### src/rtl/sdram_uart_pkg.sv
// Shared definitions for the UART-to-SDRAM command path: decoder state
// encoding and default command byte values used by both RX and TX framers.
package sdram_uart_pkg;

    typedef enum logic [1:0] {
        IDLE  = 2'd0,
        WDATA = 2'd1,
        WDONE = 2'd2
    } dec_state_e;

    localparam logic [7:0] CMD_WR_DEF = 8'h55;
    localparam logic [7:0] CMD_RD_DEF = 8'hAA;

endpackage

### src/rtl/uart_gap_timer.sv
// Idle-gap watchdog: counts enabled cycles since the last clear and raises
// a single-cycle expire when LIMIT enabled cycles pass without a clear.
module uart_gap_timer #(
    parameter int LIMIT = 150000
) (
    input  logic clk,
    input  logic rst,
    input  logic clr,
    input  logic en,
    output logic expire
);

    localparam int TW = $clog2(LIMIT + 1);
    localparam logic [TW-1:0] LAST = TW'(LIMIT - 1);
    localparam logic [TW-1:0] SAT  = TW'(LIMIT);

    logic [TW-1:0] cnt_q;
    logic [TW-1:0] cnt_d;

    // Counting on past LAST to SAT and parking there keeps expire one-shot
    // even if the owner leaves en high after the pulse.
    always_comb begin
        cnt_d  = cnt_q;
        expire = 1'b0;
        if (clr) begin
            cnt_d = '0;
        end else if (en) begin
            if (cnt_q == LAST) begin
                expire = 1'b1;
            end
            if (cnt_q != SAT) begin
                cnt_d = cnt_q + 1'b1;
            end
        end
    end

    always_ff @(posedge clk or posedge rst) begin
        if (rst) begin
            cnt_q <= '0;
        end else begin
            cnt_q <= cnt_d;
        end
    end

endmodule

### src/rtl/uart_cmd_decode.sv
// Parses the UART receive byte stream into SDRAM write-FIFO pushes plus
// write/read trigger pulses; malformed or stalled frames raise frame_err.
module uart_cmd_decode
    import sdram_uart_pkg::*;
#(
    parameter int         WR_LEN      = 4,
    parameter logic [7:0] CMD_WR      = CMD_WR_DEF,
    parameter logic [7:0] CMD_RD      = CMD_RD_DEF,
    parameter int         TIMEOUT_CYC = 150000
) (
    input  logic       sclk,
    input  logic       s_rst,
    input  logic [7:0] uart_data,
    input  logic       uart_flag,
    output logic       wfifo_wr_en,
    output logic [7:0] wfifo_data,
    output logic       wr_trig,
    output logic       rd_trig,
    output logic       frame_err,
    output logic       busy
);

    localparam logic [7:0] LAST_IDX = 8'(WR_LEN - 1);

    dec_state_e state_q, state_d;
    logic [7:0] byte_cnt_q, byte_cnt_d;
    logic       wfifo_wr_en_q, wfifo_wr_en_d;
    logic [7:0] wfifo_data_q, wfifo_data_d;
    logic       wr_trig_q, wr_trig_d;
    logic       rd_trig_q, rd_trig_d;
    logic       frame_err_q, frame_err_d;
    logic       busy_q, busy_d;

    logic gap_clr;
    logic gap_en;
    logic gap_expire;

    // Any accepted byte restarts the gap; outside a frame it is held at zero.
    assign gap_clr = (state_q != WDATA) || uart_flag;
    assign gap_en  = (state_q == WDATA);

    uart_gap_timer #(
        .LIMIT (TIMEOUT_CYC)
    ) u_gap_timer (
        .clk    (sclk),
        .rst    (s_rst),
        .clr    (gap_clr),
        .en     (gap_en),
        .expire (gap_expire)
    );

    always_comb begin
        state_d       = state_q;
        byte_cnt_d    = byte_cnt_q;
        wfifo_wr_en_d = 1'b0;
        wfifo_data_d  = wfifo_data_q;
        wr_trig_d     = 1'b0;
        rd_trig_d     = 1'b0;
        frame_err_d   = 1'b0;

        case (state_q)
            WDATA: begin
                if (uart_flag) begin
                    wfifo_wr_en_d = 1'b1;
                    wfifo_data_d  = uart_data;
                    byte_cnt_d    = byte_cnt_q + 8'd1;
                    if (byte_cnt_q == LAST_IDX) begin
                        state_d    = WDONE;
                        byte_cnt_d = 8'd0;
                    end
                end else if (gap_expire) begin
                    frame_err_d = 1'b1;
                    state_d     = IDLE;
                    byte_cnt_d  = 8'd0;
                end
            end
            IDLE, WDONE: begin
                // WDONE trails the last push by one cycle so the FIFO has
                // committed it; a byte landing here is still decoded.
                if (state_q == WDONE) begin
                    wr_trig_d = 1'b1;
                    state_d   = IDLE;
                end
                if (uart_flag) begin
                    if (uart_data == CMD_WR) begin
                        state_d    = WDATA;
                        byte_cnt_d = 8'd0;
                    end else if (uart_data == CMD_RD) begin
                        rd_trig_d = 1'b1;
                    end else begin
                        frame_err_d = 1'b1;
                    end
                end
            end
            default: begin
                state_d    = IDLE;
                byte_cnt_d = 8'd0;
            end
        endcase

        busy_d = (state_d != IDLE);
    end

    always_ff @(posedge sclk or posedge s_rst) begin
        if (s_rst) begin
            state_q       <= IDLE;
            byte_cnt_q    <= 8'd0;
            wfifo_wr_en_q <= 1'b0;
            wfifo_data_q  <= 8'h00;
            wr_trig_q     <= 1'b0;
            rd_trig_q     <= 1'b0;
            frame_err_q   <= 1'b0;
            busy_q        <= 1'b0;
        end else begin
            state_q       <= state_d;
            byte_cnt_q    <= byte_cnt_d;
            wfifo_wr_en_q <= wfifo_wr_en_d;
            wfifo_data_q  <= wfifo_data_d;
            wr_trig_q     <= wr_trig_d;
            rd_trig_q     <= rd_trig_d;
            frame_err_q   <= frame_err_d;
            busy_q        <= busy_d;
        end
    end

    assign wfifo_wr_en = wfifo_wr_en_q;
    assign wfifo_data  = wfifo_data_q;
    assign wr_trig     = wr_trig_q;
    assign rd_trig     = rd_trig_q;
    assign frame_err   = frame_err_q;
    assign busy        = busy_q;

endmodule

### config.mk
export PLATFORM = ihp-sg13g2
export DESIGN_NAME = uart_cmd_decode
export DESIGN_NICKNAME = d
export VERILOG_FILES = /design/src/rtl/sdram_uart_pkg.sv /design/src/rtl/uart_gap_timer.sv /design/src/rtl/uart_cmd_decode.sv
export SDC_FILE = /design/constraint.sdc
export NUM_CORES = 1
export LEC_CHECK = 0
export BUFFER_PORTS_ARGS = -buffer_cell sg13g2_buf_2
export CAP_MARGIN = 20
export CORE_MARGIN = 17
export CORE_UTILIZATION = 40
export CTS_BUF_LIST = sg13g2_buf_16
export DETAILED_ROUTE_END_ITERATION = 10
export GPL_TIMING_DRIVEN = 0
export SLEW_MARGIN = 20
export SYNTH_ARGS = -nofsm -noshare
export SYNTH_HDL_FRONTEND = slang
export SYNTH_SLANG_ARGS = --single-unit
### constraint.sdc
create_clock -name sclk -period 1.7 [get_ports sclk]
set_input_delay 0.34 -clock sclk [delete_from_list [all_inputs] [get_ports sclk]]
set_output_delay 0.34 -clock sclk [all_outputs]
set_load 0.005 [all_outputs]
==> results of run 1 <==
routing by layer:
metal / wire, um / share of wire
Metal5: 0 / 0
Metal4: 37 / 0.0063
Metal3: 2639 / 0.45
Metal2: 3201 / 0.54
cells by family (layout without fill, tap and decap cells):
| kind of cell | after synthesis | in the layout | share of synthesized area |
|---|---|---|---|
| compound gates | 14 | 14 | 0.04269 |
| xor+xnor | 17 | 17 | 0.06753 |
| buf+inv | 20 | 71 | 0.03823 |
| flops | 41 | 41 | 0.5497 |
| mux | 13 | 13 | 0.06455 |
| simple gates | 95 | 95 | 0.2373 |
layout make-up:
type                       count  area, um^2  share of cell area
buffer                         5       58.06             0.01321
clock buffer                   9       408.2             0.09286
clock inverter                 7       38.10            0.008667
inverter                      15       81.65             0.01857
multi-input combinational    139        1506              0.3426
sequential                    41        2009              0.4569
timing repair buffer          35       295.7             0.06727
where the power goes:
part / switching [uW] / internal [uW]
combinational: 97.5 / 125
clock: 318 / 780
sequential: 46.5 / 1470
total: 462 / 2370
path summary, 6_finish.rpt:
kind / from / end / cells past startpoint
min: wfifo_data[4] / wfifo_data[4] / 1
max: u_gap_timer.cnt_q[6] / byte_cnt_q[1] / 7
min reg2reg: wfifo_data[4] / wfifo_data[4] / 1
max in group asynchronous: s_rst / u_gap_timer.cnt_q[0] / 5
min in group asynchronous: s_rst / u_gap_timer.cnt_q[9] / 3
max reg2reg: u_gap_timer.cnt_q[6] / byte_cnt_q[1] / 7
cell usage in the layout, fill, tap and decap left out, types with 9 or more instances in the layout:
cell type,n
inv_1,22
buf_16,9
nor3_1,13
buf_2,23
buf_1,14
nand3_1,16
xor2_1,9
nand2_1,13
mux2_1,13
dfrbpq_1,41
nor2_1,23
flip-flops by register name (all words and copies together) (netlist names):
register	flops
u_gap_timer.cnt_q	18
byte_cnt_q	8
wfifo_data	8
state_q	2
busy	1
frame_err	1
rd_trig	1
wfifo_wr_en	1
wr_trig	1
through the flow:
step | hold slack [ps] | instances
after floorplan | 279.6 | 200
after global placement | 305.9 | 223
after detailed placement | 309.9 | 235
after CTS | 317.4 | 251
after global routing | 327.1 | 251
final | 313.5 | 251
==> results by group, run 1 <==
Route
  • Drt via density: 5.980
  • # DRC: 0
  • First-pass DRT Iterations: 4
  • Initial drt markers: 80
  • Drt wl/cell: 23.42 um
  • Antenna viol nets, final: 0
  • Routed WL: 5878 um
  • Via count: 1501

Placement
  • IO Port Bufs: 23
  • HPWL Detailed: 4368 um
  • Placed Area: 0.003950 mm^2
  • Dpl ws: 200.8 ps
  • GP Congestion: 0.5152

Global route
  • Initial antenna violation count: 0
  • Number of global-route vias before repair: 1601
  • First-pass GRT wire length: 9662 um
  • Busiest grt layer: Metal2
  • Pin count of the biggest net entering global routing: 9
  • Gr ovfl total: 0
  • Metal2 Track Usage GR: 0.1361
  • GR Util Metal4: 0
  • Routing usage on Metal3: 0.08368
  • GRT Total Usage: 0.05341

Floorplan
  • Core Rows: 24
  • Num ports: 24
  • Full die area: 0.01679 mm^2
  • Die X: 129.6 um
  • Tapcell count: 0
  • Die height: 129.6 um
  • Initial Util: 0.4238
  • Core box area: 0.008622 mm^2

Yosys
  • Sequential area share after synthesis: 0.5497
  • Library cells used by synthesis: 24
  • Synth cell count leaders: dfrbpq_1, nor2_1, nand3_1, inv_1
  • Yosys top cell area share: 0.5497
  • Largest cells by area after synthesis: dfrbpq_1, mux2_1, nor2_1, nand3_1, xor2_1
  • Synth Flop Type: dfrbpq_1
  • Gate Count Post-Synth: 200
  • Post-synthesis average cell area: 18.27 um^2
  • Most numerous cell in the Yosys netlist: dfrbpq_1
  • Syn_nets: 211
  • YS warnings: 1
  • Register bit total from synthesis: 41
  • Area leader, netlist: dfrbpq_1
  • Post-Syn Area: 0.003654 mm^2

STA
  • Final setup viols: 0
  • Unrepaired setup endpoints after global routing: false
  • Crit path time final: 1429 ps
  • Setup TNS: 0 ps
  • Worst setup margin: 270.9 ps
  • Hold Violations, Final: 0
  • Max Slew Vio Count: 0
  • Max-fanout violation count: 0
  • Final period util: 0.8407
  • Worst slew margin: 0.8884
  • FMAX: 699.7 MHz
  • Worst Skew: 2.618 ps
  • Least-Margin Pin Slew: 279.8 ps

Setup path
  • Crit. End Element: register
  • Worst-path fanout max: 8
  • CP arrival: 1470 ps
  • Kind of cell adding the most delay to the critical path: simple AND/OR/NAND/NOR gates
  • Setup CP Type: reg -> reg
  • Required @ worst endpoint: 1740 ps
  • Critical path startpoint category: register
  • R2r setup slk: 270 ps
  • Critical-path cell list: nand3_1, nor4_2, and4_1, buf_4, buf_1, nor3_1, mux2_1
  • Slowest stage cell, crit path: nor4_2
  • Worst stage delay on the critical path: 250 ps
  • Bufs and invs on worst path: 2

Clocking
  • CTS buffer count: 9
  • H-tree levels: 3
  • Worst skew pair latency: 160 ps
  • Hold_buf cts: 0
  • Max Root-Sink Buffers: 2
  • Sink Count: 41
  • Root buffer cell: buf_16
  • Resized Gates After CTS: 0
  • CTS tree: done
  • Clk pin slew, worst setup/hold paths: 20 ps
  • Postcts setup bufs: 0

Pwr
  • P_leak: 0.2919 uW
  • VDD IR-drop max: 5616 uV
  • Final total power: 2838 uW
  • Power per Cell Area: 645.5 mW/mm^2

Layout
  • ANT cells: 0
  • Layout cell share with drive strength beyond 1: 0.1753
  • NumNets Final: 257
  • Fin area: 0.004396 mm^2
  • Area Overhead vs Synth: 20.31%
  • Final core occ: 0.5099
  • Filler cell count in the final layout: 486

Outcome
  • Outcome: complete, no violations

Worst hold path
  • HP Class: reg -> reg

Run
  • Max Cap Violations: 0
(Power assumes the default switching activity.)
==> run 2: changes to the inputs <==
==> constraint.sdc (replaced) <==
create_clock -name sclk -period 1.4 [get_ports sclk]
set_input_delay 0.28 -clock sclk [delete_from_list [all_inputs] [get_ports sclk]]
set_output_delay 0.28 -clock sclk [all_outputs]
set_load 0.005 [all_outputs]
==> results by group, run 2 (synthesized netlist as in run 1, its figures left out) <==
Route
  • Drt via density: 5.892 (-1.5%)
  • Antenna viol nets, final: 0 (unchanged)
  • Drt wl/cell: 23.17 um (-1.1%)
  • Routed WL: 6000 um (+2.1%)
  • Initial drt markers: 99 (+24%)
  • Via count: 1526 (+1.7%)
  • # DRC: 0 (unchanged)
  • First-pass DRT Iterations: 4 (unchanged)

Placement
  • IO Port Bufs: 23 (unchanged)
  • Dpl cells: 235 (unchanged)
  • HPWL Detailed: 4368 um (unchanged)
  • GP Congestion: 0.5152 (unchanged)
  • Dpl ws: -39.19 ps (-240.0 ps)

Clocking
  • Worst skew pair latency: 160 ps (about the same)
  • Root buffer cell: buf_16
  • CTS buffer count: 9 (unchanged)
  • Clk pin slew, worst setup/hold paths: 20 ps (about the same)
  • Max Root-Sink Buffers: 2 (unchanged)
  • Sink Count: 41 (unchanged)
  • H-tree levels: 3 (unchanged)
  • Hold_buf cts: 0 (unchanged)
  • CTS tree: done

Pwr
  • P_leak: 0.2876 uW (-1.5%)
  • Power per Cell Area: 772.2 mW/mm^2 (+20%)
  • VDD IR-drop max: 6817 uV (+21%)

Worst hold path
  • Worst Hold Depth: 1 (unchanged)
  • Worst Hold Endpoint: wfifo_data[4]
  • Worst Min Path Start: wfifo_data[4]
  • HP Class: reg -> reg

STA
  • Final period util: 0.9376
  • Least-Margin Pin Slew: 279.7 ps (-0.1485 ps)
  • Hold Violations, Final: 0 (unchanged)
  • Max-fanout violation count: 0 (unchanged)
  • Max Slew Vio Count: 0 (unchanged)
  • Worst setup margin: 87.43 ps (-183.4 ps)
  • Crit path time final: 1313 ps
  • Unrepaired setup endpoints after global routing: false
  • Setup TNS: 0 ps (unchanged)
  • Worst slew margin: 0.8885 (about the same)
  • Fin Hold WS: 313.1 ps (-0.4870 ps)
  • Final setup viols: 0 (unchanged)
  • Worst Skew: 2.674 ps (+0.05623 ps)
  • FMAX: 761.9 MHz

Layout
  • Area Overhead vs Synth: 22.14%
  • Commonest non-fill, non-tap cell in the layout: dfrbpq_1
  • ANT cells: 0 (unchanged)
  • Most frequent cells in the layout: dfrbpq_1, buf_2, nor2_1
  • Layout Cells excl Fill: 259 (+3.2%)
  • Top reg by flops: u_gap_timer.cnt_q
  • Layout cell share with drive strength beyond 1: 0.1892 (+0.01389)
  • NumNets Final: 265 (+3.1%)
  • Max reg flops: 18 (unchanged)

Setup path
  • Setup CP Type: in -> reg
  • Worst-path fanout max: 8 (unchanged)
  • R2r setup slk: 120 ps (-150 ps)
  • Worst Reg-to-Reg Cells: 7 (unchanged)
  • Required @ worst endpoint: 1440 ps (-300 ps)
  • Crit. End Element: register
  • R2R Path Start: u_gap_timer.cnt_q[8]
  • CP arrival: 1350 ps (-120 ps)
  • Reg2reg end: byte_cnt_q[1]
  • Critical path startpoint category: input port

Floorplan
  • Die X: 129.6 um (unchanged)
  • Core Rows: 24 (unchanged)
  • Full die area: 0.01679 mm^2 (unchanged)
  • Die height: 129.6 um (unchanged)
  • Core box area: 0.008622 mm^2 (unchanged)
  • Num ports: 24 (unchanged)
  • Initial Util: 0.4238 (unchanged)
  • Tapcell count: 0 (unchanged)

Outcome
  • Outcome: complete, no violations

Global route
  • Initial antenna violation count: 0 (unchanged)
  • Pin count of the biggest net entering global routing: 9 (unchanged)
  • GRT Total Usage: 0.05366 (+0.0002487)
  • First-pass GRT wire length: 9705 um (+0.45%)
  • Gr ovfl total: 0 (unchanged)
  • Number of global-route vias before repair: 1604 (+0.19%)

Run
  • Max Cap Violations: 0 (unchanged)
run 2: cell count changes in the layout (fill, tap and decap cells not counted):
cell / change
buf_1: +5
dfrbpq_1: -2
dfrbpq_2: +2
buf_2: +3
run 2: area by class of cell:
type                            instances  area (um^2)
Sequential cell                        41         2012
Clock inverter                          7        38.10
Multi-Input combinational cell        139         1506
Inverter                               15        81.65
Fill cell                             486         4159
Clock buffer                            9        408.2
Timing Repair Buffer                   43        359.3
Buffer                                  5        58.06
run 2: power breakdown:
part	total, uW	internal (uW)	switching, uW
combinational	270	152	118
sequential	1840	1780	56.9
clock	1340	948	387
total	3450	2880	562
run 2: timing repair:
action	in CTS	in global routing
endpoints found under the setup margin	4	5
pin swaps	1	0
setup buffers	1	7
gates resized for setup	0	4
run 2: how the worst max path moves through the flow:
stage / start / endpoint / slack (ps) / cells past startpoint
final: uart_data[7] / byte_cnt_q[1] / 90 / 7
after global routing: uart_data[7] / byte_cnt_q[1] / 2 / 7
after CTS: u_gap_timer.cnt_q[6] / byte_cnt_q[1] / 50 / 7
after detailed placement: uart_data[7] / byte_cnt_q[5] / -40 / 7
after global placement: s_rst / byte_cnt_q[6] / -160 / 2
after floorplan: s_rst / busy / 200 / 1
run 2: per-layer routing:
layer,GRT usage,wire length (um),up-vias
Metal1,-,-,836
Metal2,0.1367,3296,681
Metal3,0.08412,2655,9
Metal4,0,47,0
Metal5,0,0,-
run 2: per-stage QoR:
stage	instance area (um^2)	utilization	total power (uW)
after floorplan	3654	-	1981
after global placement	3863	0.4480	2116
after detailed placement	3950	0.4581	2127
after CTS	4404	0.5107	3473
after global routing	4463	0.5177	3565
final	4463	0.5177	3447
run 2: worst max-delay path, cell delays in order:
cell     delay (ps)
buf_2            70
nor4_1          270
nand3_1         230
nand2_1         130
buf_1           180
nor3_1           80
mux2_1          120
==> run 3: changes to the inputs <==
--- a/config.mk
+++ b/config.mk
@@ -5,6 +5,7 @@
 export SDC_FILE = /design/constraint.sdc
 export NUM_CORES = 1
 export LEC_CHECK = 0
+export ABC_AREA = 1
 export BUFFER_PORTS_ARGS = -buffer_cell sg13g2_buf_2
 export CAP_MARGIN = 20
 export CORE_MARGIN = 17
==> results by group, run 3 <==
Layout
  • Register area: 0.002009 mm^2 (-0.18%)
  • Final core occ: 0.5035 (-0.01422)
  • Max reg flops: 18 (unchanged)
  • Filler cell count in the final layout: 503 (+3.5%)
  • ANT cells: 0 (unchanged)
  • Commonest non-fill, non-tap cell in the layout: dfrbpq_1
  • Top reg by flops: u_gap_timer.cnt_q
  • Area occupied by multi-input gates: 0.001248 mm^2 (-17%)
  • Most frequent cells in the layout: dfrbpq_1, inv_1, nand2_1
  • NumNets Final: 270 (+1.9%)
  • Area Overhead vs Synth: 22.29%
  • Layout cell share with drive strength beyond 1: 0.1894 (+0.0002048)
  • Layout Cells excl Fill: 264 (+1.9%)

Setup path
  • Kind of cell adding the most delay to the critical path: simple AND/OR/NAND/NOR gates
  • Slowest stage cell, crit path: dfrbpq_1
  • Worst stage delay on the critical path: 220 ps (-50 ps)
  • Crit. End Element: register
  • Total number of cells along the worst setup path: 10 (+3)
  • Setup CP Type: reg -> reg
  • Required @ worst endpoint: 1430 ps (about the same)
  • Worst Reg-to-Reg Cells: 10 (+3)
  • Critical-path cell list: inv_2, nor3_2, inv_4, nor3_2, nand4_1, buf_2, nand2_1, nand2_2, nand2_1, o21ai_1
  • Worst-path fanout max: 8 (unchanged)
  • Critical path startpoint category: register
  • Bufs and invs on worst path: 3 (+1)
  • CP arrival: 1310 ps (-40 ps)

Pwr
  • Internal: 2988 uW (+3.6%)
  • Clock Power Share: 0.367 (-0.020)
  • Logic pwr share: 0.099 (+0.021)
  • Flop pwr share: 0.533 (about the same)
  • Switching power: 633.5 uW (+13%)
  • Power per Cell Area: 855.9 mW/mm^2 (+11%)
  • VDD IR-drop max: 11440 uV (+68%)
  • Net Sw Frac: 0.1749 (+0.01176)
  • P_leak: 0.2802 uW (-2.6%)

STA
  • Setup TNS: 0 ps (unchanged)
  • Worst Skew: 1.680 ps (-0.9944 ps)
  • Final period util: 0.9096 (-0.02795)
  • Worst slew margin: 0.9031 (+0.01468)
  • Hold Violations, Final: 0 (unchanged)
  • Least-Margin Pin Slew: 242.9 ps (-36.80 ps)
  • FMAX: 785.3 MHz (+3.1%)
  • Fin Hold WS: 297.9 ps (-15.15 ps)
  • Max-fanout violation count: 0 (unchanged)
  • Max Slew Vio Count: 0 (unchanged)
  • Worst setup margin: 126.6 ps (+39.13 ps)
  • Final setup viols: 0 (unchanged)
  • Crit path time final: 1273 ps (-39.13 ps)

Worst hold path
  • HP Class: reg -> reg
  • Worst Hold Depth: 2 (+1)

Clocking
  • Clk pin slew, worst setup/hold paths: 20 ps (about the same)
  • Max Root-Sink Buffers: 2 (unchanged)
  • Worst skew pair latency: 160 ps (about the same)
  • H-tree levels: 3 (unchanged)
  • Sink Count: 41 (unchanged)
  • CTS buffer count: 9 (unchanged)
  • CTS tree: done
  • Root buffer cell: buf_16
  • Hold_buf cts: 0 (unchanged)

Route
  • Drt via density: 5.519 (-6.3%)
  • Metal3 wire length: 2121 um (-20%)
  • Routed WL: 5433 um (-9.5%)
  • Metal4 WL: 78 um (+66%)
  • DRT Metal2 WL: 3233 um (-1.9%)
  • Drt wl/cell: 20.58 um (-11%)
  • Antenna viol nets, final: 0 (unchanged)
  • Initial drt markers: 123 (+24%)
  • # DRC: 0 (unchanged)
  • Via count: 1457 (-4.5%)
  • First-pass DRT Iterations: 4 (unchanged)

Floorplan
  • Die X: 127.0 um (-2.0%)
  • Tapcell count: 0 (unchanged)
  • Num ports: 24 (unchanged)
  • Core Rows: 24 (unchanged)
  • Initial Util: 0.4117 (-0.01212)
  • Core box area: 0.008404 mm^2 (-2.5%)
  • Die height: 127.0 um (-2.0%)
  • Full die area: 0.01613 mm^2 (-3.9%)

Placement
  • Dpl cells: 242 (+3.0%)
  • IO Port Bufs: 23 (unchanged)
  • HPWL Detailed: 4031 um (-7.7%)
  • Dpl ws: -119.7 ps (-80.51 ps)
  • GP Congestion: 0.5056 (-1.9%)

Yosys
  • Library cells used by synthesis: 26 (+8.3%)
  • Gate Count Post-Synth: 210 (+5.0%)
  • Post-Syn Area: 0.003460 mm^2 (-5.3%)
  • Most numerous cell in the Yosys netlist: dfrbpq_1
  • Post-synthesis average cell area: 16.48 um^2 (-9.8%)
  • Yosys top cell area share: 0.5805 (+0.03083)
  • Syn_nets: 221 (+4.7%)
  • Synth cell count leaders: dfrbpq_1, inv_1, nand2_1, nor2_1, nor3_1
  • Sequential area share after synthesis: 0.5805 (+0.03083)
  • Synth Flop Type: dfrbpq_1
  • YS warnings: 1 (unchanged)
  • Register bit total from synthesis: 41 (unchanged)
  • Largest cells by area after synthesis: dfrbpq_1, nand2_1, nor2_1, inv_1, nor3_1
  • Area leader, netlist: dfrbpq_1

Run
  • Max Cap Violations: 0 (unchanged)

Global route
  • Gr ovfl total: 0 (unchanged)
  • First-pass GRT wire length: 8920 um (-8.1%)
  • Pin count of the biggest net entering global routing: 9 (unchanged)
  • Initial antenna violation count: 0 (unchanged)
  • Number of global-route vias before repair: 1492 (-7.0%)
  • GRT Total Usage: 0.05142 (-0.002241)

Outcome
  • Outcome: complete, no violations
==> run 3: area by class of cell <==
class / instances / area share
flip-flops and latches: 41 / 0.4747
plain buffers: 2 / 0.003431
repair buffers: 38 / 0.07590
multi-input cells: 133 / 0.2950
clock buffers: 9 / 0.09648
inverters: 34 / 0.04545
clock inverters: 7 / 0.009005
==> run 3: path summary, 6_finish.rpt <==
kind	slack (ps)	startpoint	endpoint
worst min-delay path	300	wfifo_data[2]	wfifo_data[2]
worst min register to register	300	wfifo_data[2]	wfifo_data[2]
worst max register to register	130	state_q[0]	byte_cnt_q[7]
worst max-delay path	130	state_q[0]	byte_cnt_q[7]
min in group asynchronous	520	s_rst	state_q[0]
max in group asynchronous	530	s_rst	u_gap_timer.cnt_q[5]
==> run 3: cells by family after synthesis <==
logic type             share of synthesized area
AND/OR/NAND/NOR                           0.2779
AO/OA/AOI/OAI                            0.05244
flip-flops                                0.5805
multiplexers                             0.02098
XOR/XNOR                                0.008390
buffers and inverters                    0.05978
==> run 3: routing by layer <==
layer	GRT usage	vias up	share of wire
Metal1	-	825	-
Metal2	0.1423	615	0.60
Metal3	0.07207	17	0.39
Metal4	0	0	0.014
Metal5	0	-	0
==> run 3: timing repair <==
item                       in CTS  in global routing
resized for setup               0                  1
cloned                          0                  0
setup buffers                   1                  5
setup endpoints to repair       8                 12
pin swaps                       1                  6
==> run 3: power groups by stage <==
stage                     combinational (uW)  sequential (uW)  clock [uW]
final                                    359             1930        1330
after global routing                     409             1950        1400
after CTS                                367             1940        1350
after detailed placement                 366             1940           0
after global placement                   350             1940           0
after floorplan                          201             1930           0
==> run 3: tightest hold or removal path, delay by kind of cell (launching register included) <==
family | cells | cell delay [ps]
AO/OA/AOI/OAI | 1 | 30
AND/OR/NAND/NOR | 1 | 60
flip-flops | 1 | 170
==> run 3: per-stage QoR <==
step	power, uW	instance area (um^2)
floorplan	2135	3460
global placement	2294	3669
detailed placement	2309	3734
CTS	3652	4188
global route	3760	4231
finish	3621	4231
